This run uses the IHP SG13G2 PDK with a modified .lib file. The gates' delay, capacitance and power values were changed, so the results differ from those of the original IHP SG13G2. The other PDK files (.lef, .gds, wire RC) are unchanged.

--- src/rtl/block_scheduler.sv ---
// Timestep scheduler for a block-partitioned LBM solver: for each timestep it walks
// every block through an mmu swap then a solver run, flipping the f/f_n ping-pong select per step.
`ifndef DATA_WIDTH
`define DATA_WIDTH 8
`endif

module block_scheduler #(
  parameter int NUM_BLOCKS = 4,
  parameter int TIMEOUT    = 1024
) (
  input  logic                   clk,
  input  logic                   rst,
  input  logic                   start,
  input  logic                   abort,
  input  logic [15:0]            num_steps,
  output logic                   swap_block,
  output logic [`DATA_WIDTH-1:0] block_index,
  input  logic                   swap_done,
  output logic                   solver_start,
  input  logic                   solver_done,
  output logic                   mem_sel,
  output logic [15:0]            step_count,
  output logic                   busy,
  output logic                   done,
  output logic                   error,
  output logic [2:0]             o_dbg_state
);

  localparam int IDX_W  = `DATA_WIDTH;
  localparam int WAIT_W = $clog2(TIMEOUT + 1);

  localparam logic [2:0] IDLE       = 3'd0;
  localparam logic [2:0] SWAP       = 3'd1;
  localparam logic [2:0] WAIT_SWAP  = 3'd2;
  localparam logic [2:0] SOLVE      = 3'd3;
  localparam logic [2:0] WAIT_SOLVE = 3'd4;

  localparam logic [IDX_W-1:0]  LAST_IDX  = IDX_W'(NUM_BLOCKS - 1);
  localparam logic [WAIT_W-1:0] WAIT_LAST = WAIT_W'(TIMEOUT - 1);

  logic [2:0]        r_state;
  logic              r_swap_block;
  logic              r_solver_start;
  logic              r_done;
  logic              r_busy;
  logic              r_error;
  logic              r_mem_sel;
  logic [15:0]       r_step_count;
  logic [15:0]       r_steps;
  logic [IDX_W-1:0]  r_block_index;
  logic [WAIT_W-1:0] r_wait;
  logic [15:0]       w_step_next;

  assign w_step_next = r_step_count + 16'd1;

  // Handshake: swap_block / solver_start are single-cycle requests; the partner answers
  // later with a single-cycle swap_done / solver_done, honoured only in the matching wait state.
  always_ff @(posedge clk or negedge rst) begin
    if (!rst) begin
      r_state        <= IDLE;
      r_swap_block   <= 1'b0;
      r_solver_start <= 1'b0;
      r_done         <= 1'b0;
      r_busy         <= 1'b0;
      r_error        <= 1'b0;
      r_mem_sel      <= 1'b0;
      r_step_count   <= 16'd0;
      r_steps        <= 16'd0;
      r_block_index  <= '0;
      r_wait         <= '0;
    end else begin
      r_swap_block   <= 1'b0;
      r_solver_start <= 1'b0;
      r_done         <= 1'b0;
      if (r_state != IDLE && abort) begin
        r_state <= IDLE;
        r_busy  <= 1'b0;
      end else begin
        case (r_state)
          IDLE: begin
            if (start) begin
              r_steps       <= num_steps;
              r_step_count  <= 16'd0;
              r_block_index <= '0;
              r_error       <= 1'b0;
              r_wait        <= '0;
              if (num_steps == 16'd0) begin
                r_done <= 1'b1;
              end else begin
                r_state      <= WAIT_SWAP;
                r_busy       <= 1'b1;
                r_swap_block <= 1'b1;
              end
            end
          end
          WAIT_SWAP: begin
            if (swap_done) begin
              r_state        <= WAIT_SOLVE;
              r_solver_start <= 1'b1;
              r_wait         <= '0;
            end else if (r_wait == WAIT_LAST) begin
              r_state <= IDLE;
              r_busy  <= 1'b0;
              r_error <= 1'b1;
            end else begin
              r_wait <= r_wait + 1'b1;
            end
          end
          WAIT_SOLVE: begin
            if (solver_done) begin
              r_wait <= '0;
              if (r_block_index != LAST_IDX) begin
                r_block_index <= r_block_index + 1'b1;
                r_swap_block  <= 1'b1;
                r_state       <= WAIT_SWAP;
              end else begin
                // Last block of the timestep: close the step and flip the BRAM set.
                r_block_index <= '0;
                r_step_count  <= w_step_next;
                r_mem_sel     <= ~r_mem_sel;
                if (w_step_next == r_steps) begin
                  r_done  <= 1'b1;
                  r_state <= IDLE;
                  r_busy  <= 1'b0;
                end else begin
                  r_swap_block <= 1'b1;
                  r_state      <= WAIT_SWAP;
                end
              end
            end else if (r_wait == WAIT_LAST) begin
              r_state <= IDLE;
              r_busy  <= 1'b0;
              r_error <= 1'b1;
            end else begin
              r_wait <= r_wait + 1'b1;
            end
          end
          // The issue cycles of SWAP/SOLVE are carried by the registered request pulses,
          // so these encodings are never entered; recover to IDLE if ever seen.
          SWAP, SOLVE: begin
            r_state <= IDLE;
            r_busy  <= 1'b0;
          end
          default: begin
            r_state <= IDLE;
            r_busy  <= 1'b0;
          end
        endcase
      end
    end
  end

  assign swap_block   = r_swap_block;
  assign solver_start = r_solver_start;
  assign block_index  = r_block_index;
  assign mem_sel      = r_mem_sel;
  assign step_count   = r_step_count;
  assign busy         = r_busy;
  assign done         = r_done;
  assign error        = r_error;
  assign o_dbg_state  = r_state;

endmodule

--- config.mk ---
export PLATFORM = ihp-sg13g2
export DESIGN_NAME = block_scheduler
export DESIGN_NICKNAME = d
export VERILOG_FILES = /design/src/rtl/block_scheduler.sv
export SDC_FILE = /design/constraint.sdc
export NUM_CORES = 1
export LEC_CHECK = 0
export ABC_AREA = 1
export BUFFER_PORTS_ARGS = -buffer_cell sg13g2_buf_4
export CORE_MARGIN = 25
export CORE_UTILIZATION = 51
export DETAILED_ROUTE_END_ITERATION = 10
export LIB_FILES = /design/modified/sg13g2_stdcell_typ_1p20V_25C.lib
export PLACE_DENSITY = 0.83
export SLEW_MARGIN = 40
export SYNTH_ARGS = -nofsm -noshare
export SYNTH_HDL_FRONTEND = slang
export SYNTH_SLANG_ARGS = --single-unit
--- constraint.sdc ---
create_clock -name clk -period 1.9 [get_ports clk]
set_clock_uncertainty 0.05 [all_clocks]
set_input_delay 0.475 -clock clk [delete_from_list [all_inputs] [get_ports clk]]
set_output_delay 0.475 -clock clk [all_outputs]
set_load 0.01 [all_outputs]
--- ihp-sg13g2_excerpts/config.mk ---
# From ihp-sg13g2/config.mk (excerpt)
# A value set with ?= is a default, which the design's own settings replace.
export DONT_USE_CELLS += \
sg13g2_lgcp_1 \
sg13g2_sighold \
sg13g2_slgcp_1 \
sg13g2_dfrbp_2
export MIN_ROUTING_LAYER    ?= Metal2
export MAX_ROUTING_LAYER    ?= Metal5
--- ihp-sg13g2_excerpts/tech.lef ---
# From ihp-sg13g2/lef/sg13g2_tech.lef (excerpt)
LAYER Metal2
  TYPE ROUTING ;
  DIRECTION VERTICAL ;
  PITCH 0.48 ;
  WIDTH 0.20 ;
END Metal2
LAYER Metal3
  TYPE ROUTING ;
  DIRECTION HORIZONTAL ;
  PITCH 0.42 ;
  WIDTH 0.20 ;
END Metal3
LAYER Metal4
  TYPE ROUTING ;
  DIRECTION VERTICAL ;
  PITCH 0.48 ;
  WIDTH 0.20 ;
END Metal4
LAYER Metal5
  TYPE ROUTING ;
  DIRECTION HORIZONTAL ;
  PITCH 0.42 ;
  WIDTH 0.20 ;
END Metal5
# From ihp-sg13g2/lef/sg13g2_stdcell.lef (excerpt)
SITE CoreSite
  CLASS CORE ;
  SIZE 0.48 BY 3.78 ;
END CoreSite
--- ihp-sg13g2_excerpts/setRC.tcl ---
# From ihp-sg13g2/setRC.tcl (excerpt)
# Resistance in kohm and capacitance in pF, per um of wire. Final timing uses extracted values instead.
set_layer_rc -layer Metal2 -resistance 2.53519E-03 -capacitance 1.69121E-04
set_layer_rc -layer Metal3 -resistance 1.54329E-03 -capacitance 1.82832E-04
set_layer_rc -layer Metal4 -resistance 6.31424E-04 -capacitance 1.66454E-04
set_layer_rc -layer Metal5 -resistance 6.84051E-04 -capacitance 8.57431E-05
set_wire_rc -signal -resistance 2.07259E-03 -capacitance 1.73072E-04
set_wire_rc -clock -resistance 2.48603E-03 -capacitance 1.44812E-04
--- ihp-sg13g2_excerpts/modified/cells.lib ---
/* modified .lib: these are not the original PDK's values */
/* Excerpt of the modified library that the flow read. Cells: for some kinds of gate, the type with
   the most instances after synthesis. It also covers part of the worst setup path after layout.
   Delay tables are given for some arcs of that path, cut to the rows and columns near its slews and
   loads. The other tables are samples, cut to their first index points. Other cells, attributes and
   tables are omitted. */
/* /design/modified/sg13g2_stdcell_typ_1p20V_25C.lib (modified) */
library (sg13g2_stdcell_typ_1p20V_25C) {
  delay_model : table_lookup;
  capacitive_load_unit (1,pf);
  leakage_power_unit : "1pW";
  time_unit : "1ns";
  voltage_unit : "1V";
  nom_voltage : 1.2;
  power_lut_template (POWER_7x7ds1) {
    variable_1 : input_transition_time;
    variable_2 : total_output_net_capacitance;
  }
  lu_table_template (TIMING_DELAY_7x7ds1) {
    variable_1 : input_net_transition;
    variable_2 : total_output_net_capacitance;
  }
  power_lut_template (passive_POWER_7x1ds1) {
    variable_1 : input_transition_time;
  }
  cell (sg13g2_a21oi_1) {
    area : 9.072;
    cell_leakage_power : 87.0025;
    pin (Y) {
      direction : "output";
      function : "!((A1*A2)+B1)";
      timing () {
        related_pin : "A1";
        timing_sense : negative_unate;
        timing_type : combinational;
        cell_rise (TIMING_DELAY_7x7ds1) {
          index_1 ("0.0186, 0.0966, 0.174");
          index_2 ("0.001, 0.0234");
          values ( \
            "0.0591069, 0.225166", \
            "0.0915362, 0.266064", \
            "0.109288, 0.30045" \
          );
        }
      }
    }
    pin (A1) {
      direction : "input";
      capacitance : 0.00316462;
    }
    pin (A2) {
      direction : "input";
      capacitance : 0.00320196;
    }
    pin (B1) {
      direction : "input";
      capacitance : 0.0030222;
    }
  }
  cell (sg13g2_and3_1) {
    area : 12.7008;
    cell_leakage_power : 102.663;
    pin (X) {
      direction : "output";
      function : "(A*B*C)";
      timing () {
        related_pin : "A";
        timing_sense : positive_unate;
        timing_type : combinational;
        cell_rise (TIMING_DELAY_7x7ds1) {
          index_1 ("0.0186, 0.0966");
          index_2 ("0.001, 0.0234, 0.039");
          values ( \
            "0.131255, 0.241642, 0.305828", \
            "0.177682, 0.288814, 0.353421" \
          );
        }
      }
    }
    pin (A) {
      direction : "input";
      capacitance : 0.00296679;
    }
    pin (B) {
      direction : "input";
      capacitance : 0.00294186;
    }
    pin (C) {
      direction : "input";
      capacitance : 0.0029513;
    }
  }
  cell (sg13g2_buf_1) {
    area : 7.2576;
    cell_leakage_power : 82.7377;
    pin (X) {
      direction : "output";
      function : "A";
    }
    pin (A) {
      direction : "input";
      capacitance : 0.0027387;
    }
  }
  cell (sg13g2_buf_2) {
    area : 9.072;
    pin (X) {
      direction : "output";
      function : "A";
      timing () {
        related_pin : "A";
        timing_sense : positive_unate;
        timing_type : combinational;
        cell_fall (TIMING_DELAY_7x7ds1) {
          index_1 ("0.0186, 0.0966");
          index_2 ("0.001, 0.0468");
          values ( \
            "0.0598267, 0.120117", \
            "0.0953821, 0.156946" \
          );
        }
      }
    }
    pin (A) {
      direction : "input";
      capacitance : 0.0031693;
    }
  }
  cell (sg13g2_dfrbpq_1) {
    area : 48.9888;
    cell_leakage_power : 576.883;
    pin (Q) {
      direction : "output";
      function : "IQ";
    }
    pin (CLK) {
      direction : "input";
      capacitance : 0.00227114;
      internal_power () {
        rise_power (passive_POWER_7x1ds1) {
          index_1 ("0.0186, 0.0966, 0.174");
          values ( \
            "0.0134771, 0.0130058, 0.013038" \
          );
        }
      }
    }
    pin (D) {
      direction : "input";
      capacitance : 0.00116409;
    }
    pin (RESET_B) {
      direction : "input";
      capacitance : 0.00417106;
    }
    ff (IQ,IQN) {
      clear : "RESET_B'";
      clocked_on : "CLK";
      next_state : "D";
    }
  }
  cell (sg13g2_dfrbpq_2) {
    area : 50.8032;
    pin (Q) {
      direction : "output";
      function : "IQ";
      timing () {
        related_pin : "CLK";
        timing_sense : non_unate;
        timing_type : rising_edge;
        cell_rise (TIMING_DELAY_7x7ds1) {
          index_1 ("0.0186, 0.0966, 0.174");
          index_2 ("0.001, 0.0468");
          values ( \
            "0.167479, 0.239245", \
            "0.205028, 0.276785", \
            "0.230715, 0.302456" \
          );
        }
      }
    }
    pin (CLK) {
      direction : "input";
      capacitance : 0.00227883;
    }
    pin (D) {
      direction : "input";
      capacitance : 0.00116709;
    }
    pin (RESET_B) {
      direction : "input";
      capacitance : 0.00420719;
    }
    ff (IQ,IQN) {
      clear : "RESET_B'";
      clocked_on : "CLK";
      next_state : "D";
    }
  }
  cell (sg13g2_inv_1) {
    area : 5.4432;
    cell_leakage_power : 81.2741;
    pin (Y) {
      direction : "output";
      function : "!(A)";
      timing () {
        related_pin : "A";
        timing_sense : negative_unate;
        timing_type : combinational;
        cell_rise (TIMING_DELAY_7x7ds1) {
          index_1 ("0.0186, 0.0966");
          index_2 ("0.001, 0.0234");
          values ( \
            "0.0193308, 0.0798031", \
            "0.0374434, 0.119736" \
          );
        }
      }
    }
    pin (A) {
      direction : "input";
      capacitance : 0.00246601;
    }
  }
  cell (sg13g2_mux2_1) {
    area : 18.144;
    cell_leakage_power : 234.022;
    pin (X) {
      direction : "output";
      function : "(!S*A0)+(S*A1)";
      timing () {
        related_pin : "A0";
        timing_sense : positive_unate;
        timing_type : combinational;
        cell_rise (TIMING_DELAY_7x7ds1) {
          index_1 ("0.0186, 0.0966");
          index_2 ("0.001, 0.0234");
          values ( \
            "0.120532, 0.228273", \
            "0.174713, 0.282962" \
          );
        }
      }
    }
    pin (A0) {
      direction : "input";
      capacitance : 0.00297519;
    }
    pin (A1) {
      direction : "input";
      capacitance : 0.00308653;
    }
    pin (S) {
      direction : "input";
      capacitance : 0.00540383;
    }
  }
  cell (sg13g2_nand2_1) {
    area : 7.2576;
    cell_leakage_power : 62.5591;
    pin (Y) {
      direction : "output";
      function : "!(A*B)";
    }
    pin (A) {
      direction : "input";
      capacitance : 0.00274163;
    }
    pin (B) {
      direction : "input";
      capacitance : 0.00282921;
    }
  }
  cell (sg13g2_nand2_2) {
    area : 10.8864;
    pin (Y) {
      direction : "output";
      function : "!(A*B)";
      timing () {
        related_pin : "A";
        timing_sense : negative_unate;
        timing_type : combinational;
        cell_fall (TIMING_DELAY_7x7ds1) {
          index_1 ("0.0186, 0.0966, 0.174");
          index_2 ("0.001, 0.0468");
          values ( \
            "0.033866, 0.156754", \
            "0.0593703, 0.20726", \
            "0.0737605, 0.251128" \
          );
        }
      }
    }
    pin (A) {
      direction : "input";
      capacitance : 0.00531204;
    }
    pin (B) {
      direction : "input";
      capacitance : 0.00542747;
    }
  }
  cell (sg13g2_nor2_1) {
    area : 7.2576;
    cell_leakage_power : 66.3388;
    pin (Y) {
      direction : "output";
      function : "!(A+B)";
    }
    pin (A) {
      direction : "input";
      capacitance : 0.00285824;
    }
    pin (B) {
      direction : "input";
      capacitance : 0.00274392;
    }
  }
  cell (sg13g2_nor3_2) {
    area : 16.3296;
    pin (Y) {
      direction : "output";
      function : "!(A+B+C)";
      timing () {
        related_pin : "A";
        timing_sense : negative_unate;
        timing_type : combinational;
        cell_rise (TIMING_DELAY_7x7ds1) {
          index_1 ("0.0186, 0.0966, 0.174, 0.3294");
          index_2 ("0.001, 0.0468");
          values ( \
            "0.0761042, 0.299219", \
            "0.103431, 0.329039", \
            "0.119655, 0.352733", \
            "0.140101, 0.395455" \
          );
        }
      }
    }
    pin (A) {
      direction : "input";
      capacitance : 0.00541411;
    }
    pin (B) {
      direction : "input";
      capacitance : 0.00540669;
    }
    pin (C) {
      direction : "input";
      capacitance : 0.00523754;
    }
  }
  cell (sg13g2_o21ai_1) {
    area : 9.072;
    cell_leakage_power : 91.1808;
    pin (Y) {
      direction : "output";
      function : "!((A1+A2)*B1)";
      timing () {
        related_pin : "A2";
        timing_sense : negative_unate;
        timing_type : combinational;
        cell_fall (TIMING_DELAY_7x7ds1) {
          index_1 ("0.0186, 0.0966, 0.174");
          index_2 ("0.001, 0.0234");
          values ( \
            "0.0330308, 0.112285", \
            "0.0525551, 0.141742", \
            "0.0632279, 0.166028" \
          );
        }
      }
      internal_power () {
        related_pin : "B1";
        rise_power (POWER_7x7ds1) {
          index_1 ("0.0186, 0.0966");
          index_2 ("0.001, 0.0234, 0.039");
          values ( \
            "0.00141543, 0.00184466, 0.00183829", \
            "0.00128725, 0.0016474, 0.00167997" \
          );
        }
      }
    }
    pin (A1) {
      direction : "input";
      capacitance : 0.00279839;
    }
    pin (A2) {
      direction : "input";
      capacitance : 0.0027727;
    }
    pin (B1) {
      direction : "input";
      capacitance : 0.00266399;
    }
  }
  cell (sg13g2_or2_1) {
    area : 9.072;
    cell_leakage_power : 116.044;
    pin (X) {
      direction : "output";
      function : "(A+B)";
      timing () {
        related_pin : "A";
        timing_sense : positive_unate;
        timing_type : combinational;
        cell_rise (TIMING_DELAY_7x7ds1) {
          index_1 ("0.0186, 0.0966, 0.174");
          index_2 ("0.001, 0.0234");
          values ( \
            "0.047348, 0.102766", \
            "0.0785655, 0.134424", \
            "0.0986975, 0.155286" \
          );
        }
      }
    }
    pin (A) {
      direction : "input";
      capacitance : 0.00199969;
    }
    pin (B) {
      direction : "input";
      capacitance : 0.00186067;
    }
  }
  cell (sg13g2_tielo) {
    area : 7.2576;
    cell_leakage_power : 38.7582;
    pin (L_LO) {
      direction : "output";
      function : "0";
    }
  }
  cell (sg13g2_xnor2_1) {
    area : 14.5152;
    cell_leakage_power : 144.128;
    pin (Y) {
      direction : "output";
      function : "!(A^B)";
      timing () {
        related_pin : "B";
        timing_sense : non_unate;
        timing_type : combinational;
        cell_rise (TIMING_DELAY_7x7ds1) {
          index_1 ("0.0186, 0.0966, 0.174");
          index_2 ("0.001, 0.0234");
          values ( \
            "0.0466686, 0.178408", \
            "0.0746847, 0.214061", \
            "0.0922552, 0.247992" \
          );
        }
      }
      internal_power () {
        related_pin : "B";
        rise_power (POWER_7x7ds1) {
          index_1 ("0.0186, 0.0966, 0.174");
          index_2 ("0.001, 0.0234");
          values ( \
            "0.00636373, 0.00633728", \
            "0.00609398, 0.0062201", \
            "0.00609844, 0.00623125" \
          );
        }
      }
    }
    pin (A) {
      direction : "input";
      capacitance : 0.00494718;
    }
    pin (B) {
      direction : "input";
      capacitance : 0.00447771;
    }
  }
}
Results with the modified .lib:
== Word-level counts from Yosys, hierarchy flattened ==
Index checks and enable logic that the tools add are counted.

* Word-level logic and storage cells: 99
* Input port bits: 22
* Register bits after elaboration: 60
* Output and inout bits: 33

* Bitwise gates (word level): 3
* Add/subtract/negate cells: 3
* Mux-type cells: 53
* Reductions and logical operators: 14
* Eq/ne operators: 15

{| class="wikitable"
|+ Operators with widths
! operator !! number
|-
| 16-bit two-way mux || 3
|-
| 11-bit two-way mux || 4
|-
| 11-bit one-hot mux with 3 select lines || 1
|-
| 16-bit one-hot mux with 2 select lines || 1
|-
| 1-bit two-way mux || 27
|-
| 8-bit two-way mux || 3
|-
| 3-bit two-way mux || 6
|-
| 16-bit by 1-bit adder with 16-bit output, second input constant || 1
|-
| 16-bit == test || 1
|-
| 16-bit zero test || 1
|-
| 8-bit one-hot mux with 2 select lines || 1
|-
| 5-bit AND reduction || 3
|-
| 11-bit by 1-bit adder with 11-bit output, second input constant || 1
|-
| 11-bit by 10-bit == test with 1-bit output, second input constant || 1
|-
| 2-bit inequality test, second input constant || 5
|-
| 3-bit inequality test, second input constant || 3
|-
| 3-bit one-hot mux with 3 select lines || 1
|-
| 8-bit by 1-bit adder with 8-bit output, second input constant || 1
|-
| 4-bit inequality test, second input constant || 2
|-
| 8-bit by 2-bit inequality test with 1-bit output, second input constant || 1
|-
| 4-bit AND reduction || 2
|-
| 1-bit one-hot mux with 3 select lines || 2
|-
| 3-bit AND reduction || 2
|-
| 3-bit nonzero test || 2
|-
| 9 further kinds || 13
|}

== Depth between registers and ports, before layout ==
* Word-level depth: 7
* Depth in mapped cells: 18
* Gate-level depth less buffers: 18

== Worst setup path before layout ==
Ideal clock, no wire load.

* Path kind: register -> register
* Start: register r_step_count[0], in the netlist step_count[0]
* End: register r_busy, in the netlist busy
* Stages on the path, launching flop included: 14
* Buffers on the path: 0
* Required time: 1.727 ns
* Setup slack: -0.039 ns
* Setup time: 0.123 ns
* Clock period less this slack: 1.939 ns
* Arrival time: 1.767 ns
* Cell sequence: dfrbpq_1 -> nand2_2 -> nor3_2 -> nand3_1 -> nor3_2 -> nand3_1 -> xnor2_1 -> xnor2_1 -> nand3_1 -> nor3_1 -> nand3_1 -> o21ai_1 -> nand3_1 -> o21ai_1

* Longest elaborated chain between the ends: 4

{| class="wikitable"
|+ RTL lines
! element !! RTL line !! RTL
|-
| start: declaration || 48 || <nowiki>logic [15:0] r_step_count;</nowiki>
|-
| start signal: assignment || 119 || <nowiki>r_step_count <= w_step_next;</nowiki>
|-
| 16-bit by 1-bit adder with 16-bit output || 54 || <nowiki>assign w_step_next = r_step_count + 16'd1;</nowiki>
|-
| 16-bit == test || 121 || <nowiki>if (w_step_next == r_steps) begin</nowiki>
|-
| 4-bit inequality test (no line) || -- ||
|-
| 5-bit AND reduction (no line) || -- ||
|-
| end signal: assignment || 64 || <nowiki>r_busy <= 1'b0;</nowiki>
|-
| end signal: assignment || 124 || <nowiki>r_busy <= 1'b0;</nowiki>
|-
| end signal: assignment || 132 || <nowiki>r_busy <= 1'b0;</nowiki>
|-
| end: declaration || 45 || <nowiki>logic r_busy;</nowiki>
|}

No other way between the ends.
A chain may end at the register's enable or synchronous reset.

== Final worst setup path ==
* Start: register r_step_count[1], in the netlist step_count[1]
* End: register r_done, in the netlist done

* Longest elaborated chain between the ends: 7

{| class="wikitable"
|+ RTL lines
! element !! RTL line !! RTL
|-
| 16-bit by 1-bit adder with 16-bit output || 54 ||
|-
| 16-bit == test || 121 ||
|-
| 1-bit two-way mux || 121 ||
|-
| 1-bit two-way mux || 112 || <nowiki>if (r_block_index != LAST_IDX) begin</nowiki>
|-
| 1-bit two-way mux || 110 || <nowiki>if (solver_done) begin</nowiki>
|-
| 1-bit one-hot mux with 2 select lines || 79 || <nowiki>case (r_state)</nowiki>
|-
| 1-bit two-way mux || 75 || <nowiki>if (r_state != IDLE && abort) begin</nowiki>
|-
| end signal: assignment || 74 || <nowiki>r_done <= 1'b0;</nowiki>
|-
| end signal: assignment || 88 || <nowiki>r_done <= 1'b1;</nowiki>
|-
| end signal: assignment || 122 || <nowiki>r_done <= 1'b1;</nowiki>
|-
| end: declaration || 44 || <nowiki>logic r_done;</nowiki>
|}

No other way between the ends.

== Cells and area after synthesis, for the excerpt's cell types ==
{| class="wikitable"
|+ Instances and area
! cell type !! number !! area of all instances (µm²)
|-
| inv_1 || 63 || 342.9
|-
| dfrbpq_1 || 59 || 2890.3
|-
| o21ai_1 || 49 || 444.5
|-
| nand2_1 || 47 || 341.1
|-
| nor2_1 || 33 || 239.5
|-
| xnor2_1 || 25 || 362.9
|-
| mux2_1 || 14 || 254.0
|-
| a21oi_1 || 6 || 54.4
|-
| buf_1 || 6 || 43.5
|-
| nor3_2 || 5 || 81.6
|-
| and3_1 || 1 || 12.7
|-
| nand2_2 || 1 || 10.9
|-
| or2_1 || 1 || 9.1
|-
| tielo || 1 || 7.3
|-
| other types (10) || 53 || 558.8
|-
| total || 364 || 5653.6
|}

== Worst setup path after layout, arc by arc ==
Loads are pin plus wire capacitance. Wire resistance can move a delay away from a plain table lookup.

* Path kind: register -> register
* Launch clock arrival: 0.3464 ns

{| class="wikitable"
|+ Arc by arc
! cell type !! arc !! edges !! input wire delay (ns) !! input slew (ns) !! output load (pF) !! arc delay (ns) !! arrival at the output (ns)
|-
| dfrbpq_2 || CLK->Q || rise->rise || 0.0000 || 0.0300 || 0.0125 || 0.1910 || 0.5374
|-
| nand2_2 || A->Y || rise->fall || 0.0001 || 0.0391 || 0.0131 || 0.0747 || 0.6121
|-
| nor3_2 || C->Y || fall->rise || 0.0002 || 0.0636 || 0.0086 || 0.1030 || 0.7154
|-
| nand3_1 || A->Y || rise->fall || 0.0001 || 0.1014 || 0.0131 || 0.1837 || 0.8991
|-
| nor3_2 || A->Y || fall->rise || 0.0002 || 0.1651 || 0.0090 || 0.1582 || 1.0576
|-
| nand3_1 || A->Y || rise->fall || 0.0001 || 0.1069 || 0.0099 || 0.1600 || 1.2176
|-
| buf_1 || A->X || fall->fall || 0.0001 || 0.1367 || 0.0110 || 0.1189 || 1.3367
|-
| xnor2_1 || B->Y || fall->rise || 0.0002 || 0.0446 || 0.0069 || 0.0914 || 1.4282
|-
| buf_1 || A->X || rise->rise || 0.0000 || 0.0888 || 0.0115 || 0.1082 || 1.5365
|-
| xnor2_1 || B->Y || rise->rise || 0.0002 || 0.0553 || 0.0088 || 0.1067 || 1.6434
|-
| nand3_1 || B->Y || rise->fall || 0.0002 || 0.1013 || 0.0079 || 0.1520 || 1.7956
|-
| nor3_2 || C->Y || fall->rise || 0.0001 || 0.1226 || 0.0070 || 0.1120 || 1.9076
|-
| nand3_1 || A->Y || rise->fall || 0.0001 || 0.1014 || 0.0050 || 0.1182 || 2.0260
|-
| buf_2 || A->X || fall->fall || 0.0000 || 0.0930 || 0.0205 || 0.1198 || 2.1459
|-
| buf_1 || A->X || fall->fall || 0.0003 || 0.0439 || 0.0089 || 0.0812 || 2.2274
|-
| nor3_2 || C->Y || fall->rise || 0.0001 || 0.0361 || 0.0058 || 0.0798 || 2.3073
|-
| o21ai_1 || A2->Y || rise->fall || 0.0000 || 0.0937 || 0.0046 || 0.0660 || 2.3734
|-
| inv_1 || A->Y || fall->rise || 0.0000 || 0.0420 || 0.0014 || 0.0259 || 2.3994
|}

* Arrival time: 2.3994 ns
* Required time: 2.0877 ns
* Setup slack: -0.3117 ns

Results with the modified .lib:
==> impl_metrics.csv <==
group,metric,value,unit
worst_setup_path,worst_ep_required_time,2090,ps
synth,ys.flop_type,"dfrbpq_1",
worst_setup_path,slowest_stage,"dfrbpq_2",
timing,final-max-slew-violation-count,0,
worst_setup_path,crit_fanout,4,
worst_setup_path,critPathTopFamily,"simple AND/OR/NAND/NOR gates",
drt,ant_nets,0,
timing,timing.final.crit_period,2210,ps
grt,grt_pass1_wl,19.0,mm
synth,syn-num-nets,386,
clock_network,htree_num_levels,4,
placement,place_ws,-230,ps
timing,worst_slew_pin_slew,342,ps
drt,viasPerCell,5.92,
synth,synth_area,5650,µm²
timing,fin_setup_tns,-1510,ps
timing,timing.final.ws_setup,-312,ps
synth,synthTopCellsByArea,"dfrbpq_1, o21ai_1, xnor2_1",
run_status,violations,"max-fanout violations, negative setup slack",
worst_setup_path,startpoint_type,"flip-flop",
grt,grt_pass1_vias,2955,
timing,rsz0062_at_grt,"yes",
worst_setup_path,path_buf_inv,5,
placement,placed_cell_area,6770,µm²
drt,wl_per_cell,24.5,µm
floorplan,placementRows,27,
finish,diodes,0,
power,powerDensity,543,nW/µm²
placement,dp_hpwl,9.31,mm
clock_network,cts-root-buf,"buf_4",
placement,port_buffers,53,
timing,max_freq,452,MHz
grt,gr-total-overflow,0,
synth,synth_largest_area_cell,"dfrbpq_1",
drt,drc,0,
clock_network,path_clk_slew,30,ps
finish,syn_to_final_growth,31.2,%
synth,syn_inst,364,
clock_network,cts_tree,"built",
drt,vias,3008,
timing,setup_viol,5,
synth,ys_seq_area_share,51.1,%
worst_setup_path,path_class,"flip-flop to flip-flop",
drt,drtIter0Drc,325,
placement,gp_congestion,0.496,
clock_network,cts_made_buffers,17,
floorplan,taps,0,
power,ir_drop,6640,µV
synth,synth_commonest_cells,"inv_1, dfrbpq_1, o21ai_1, nand2_1, nor2_1",
synth,synth.most_common_cell,"inv_1",
grt,grt_usage,7.18,%
floorplan,core,10700,µm²
run_status,status,"complete, but fails checks",
finish,final_cell_area,7420,µm²
timing,max_slew_margin,86.4,%
synth,yosys.area.top_type_share,51.1,%
floorplan,start_util,52.9,%
drt,wirelength,12.5,mm
floorplan,dieArea,24100,µm²
worst_setup_path,cp-end-kind,"flip-flop",
finish,nNetsFinal,527,
finish,drive_gt1_share,19.3,%
synth,syn_avg_cell_area,15.5,µm²
worst_setup_path,critPathMaxStageDelay,190,ps
grt,antenna_found_initial,0,
clock_network,insertion_delay,350,ps
floorplan,die_height,155,µm
worst_setup_path,worstPathArrival,2400,ps
timing,hold_viol,0,
timing,drv_fanout,1,
synth,netlist-cell-type-count,24,
drt,drtPass1Iterations,4,
power,p_leak,197,nW
worst_hold_path,min_path_type,"flip-flop to flip-flop",
floorplan,pin_count,55,
synth,ys_ff_latch,59,
clock_network,cts_num_sinks,59,
run,cap_violations,0,
synth,yosysWarningCount,1,
clock_network,cts_max_path_buffers,2,
worst_setup_path,cp_cell_sequence,"nand2_2, nor3_2, nand3_1, nor3_2, nand3_1, buf_1, xnor2_1, buf_1, xnor2_1, nand3_1, nor3_2, nand3_1, buf_2, buf_1, nor3_2, o21ai_1, inv_1",
floorplan,die_w,155,µm
timing,fin_crit_sh,116,%
placement,dp.cells,465,
finish,final_cell_count_no_fill,508,
grt,grt_max_degree,17,
-- state kept, by name, summed over array words and instances (netlist names) --
| register | cells |
|---|---|
| o_dbg_state | 2 |
| r_steps | 16 |
| swap_block | 1 |
| done | 1 |
| r_wait | 11 |
| solver_start | 1 |
| block_index | 8 |
| step_count | 16 |
| mem_sel | 1 |
| error | 1 |
| busy | 1 |
-- final cells by class --
| type | instances | area [µm²] |
|---|---|---|
| fillers | 488 | 3260 |
| tie cells | 1 | 7.26 |
| multi-input cells | 235 | 2420 |
| clock buffers | 17 | 392 |
| flip-flops and latches | 59 | 2890 |
| inverters | 63 | 343 |
| repair buffers | 128 | 1330 |
| clock inverters | 5 | 27.2 |
-- metrics by stage --
stage,power (mW),hold slack [ps],util (%)
2_1_floorplan,2.94,207,-
3_3_place_gp,3.18,221,63.4
3_5_place_dp,3.21,228,63.4
4_1_cts,4.02,225,68.7
5_1_grt,4.18,214,69.4
6_report,4.03,230,69.4
-- power breakdown --
group	internal [mW]	switching (mW)
registers	2.44	0.119
clock network	0.453	0.357
logic	0.279	0.379
-- kinds of logic (layout without fill, tap and decap cells) --
family | Yosys count | after routing | synth area share (%)
buffers and inverters | 69 | 213 | 6.84
DFF | 59 | 59 | 51.1
other | 1 | 1 | 0.128
xor gates and xnor gates | 33 | 33 | 8.47
muxes | 14 | 14 | 4.49
and+or+nand+nor | 127 | 127 | 18.8
AOI/OAI and AO/OA | 61 | 61 | 10.1
-- placed cells by master (no fill, tap or decap), types with 10 or more instances in the layout --
master    netlist  final
inv_1          63     68
buf_1           6     67
dfrbpq_1       59     57
buf_4           0     54
o21ai_1        49     49
nand2_1        47     42
nor2_1         33     29
xnor2_1        25     25
buf_8           0     16
mux2_1         14     14
nand3_1        12     12
nand2b_1       10     10
-- routing by layer --
layer	global-route usage, %	vias to the layer above	wire (µm)
Metal1	-	1498	-
Metal2	19.2	1350	6610
Metal3	10.1	157	4880
Metal4	0.532	3	966
Metal5	0	-	7
-- worst paths after layout --
path | start | endpoint | slack [ps] | cells after the start
setup / recovery | step_count[1] | done | -310 | 17
hold / removal | mem_sel | mem_sel | 230 | 1
setup reg to reg | step_count[1] | done | -310 | 17
hold reg to reg | mem_sel | mem_sel | 230 | 1
max in group asynchronous | rst | r_wait[10] | 1030 | 3
min in group asynchronous | rst | block_index[2] | 270 | 1
-- repair_timing --
action                     4_1_cts  5_1_grt
pin swaps                        4        7
resized for setup                2       17
setup buffers                   18        3
hold buffers                     0        0
cloned                           0        0
setup endpoints to repair        4       17
Note: power is estimated with default switching activity, not from simulation.
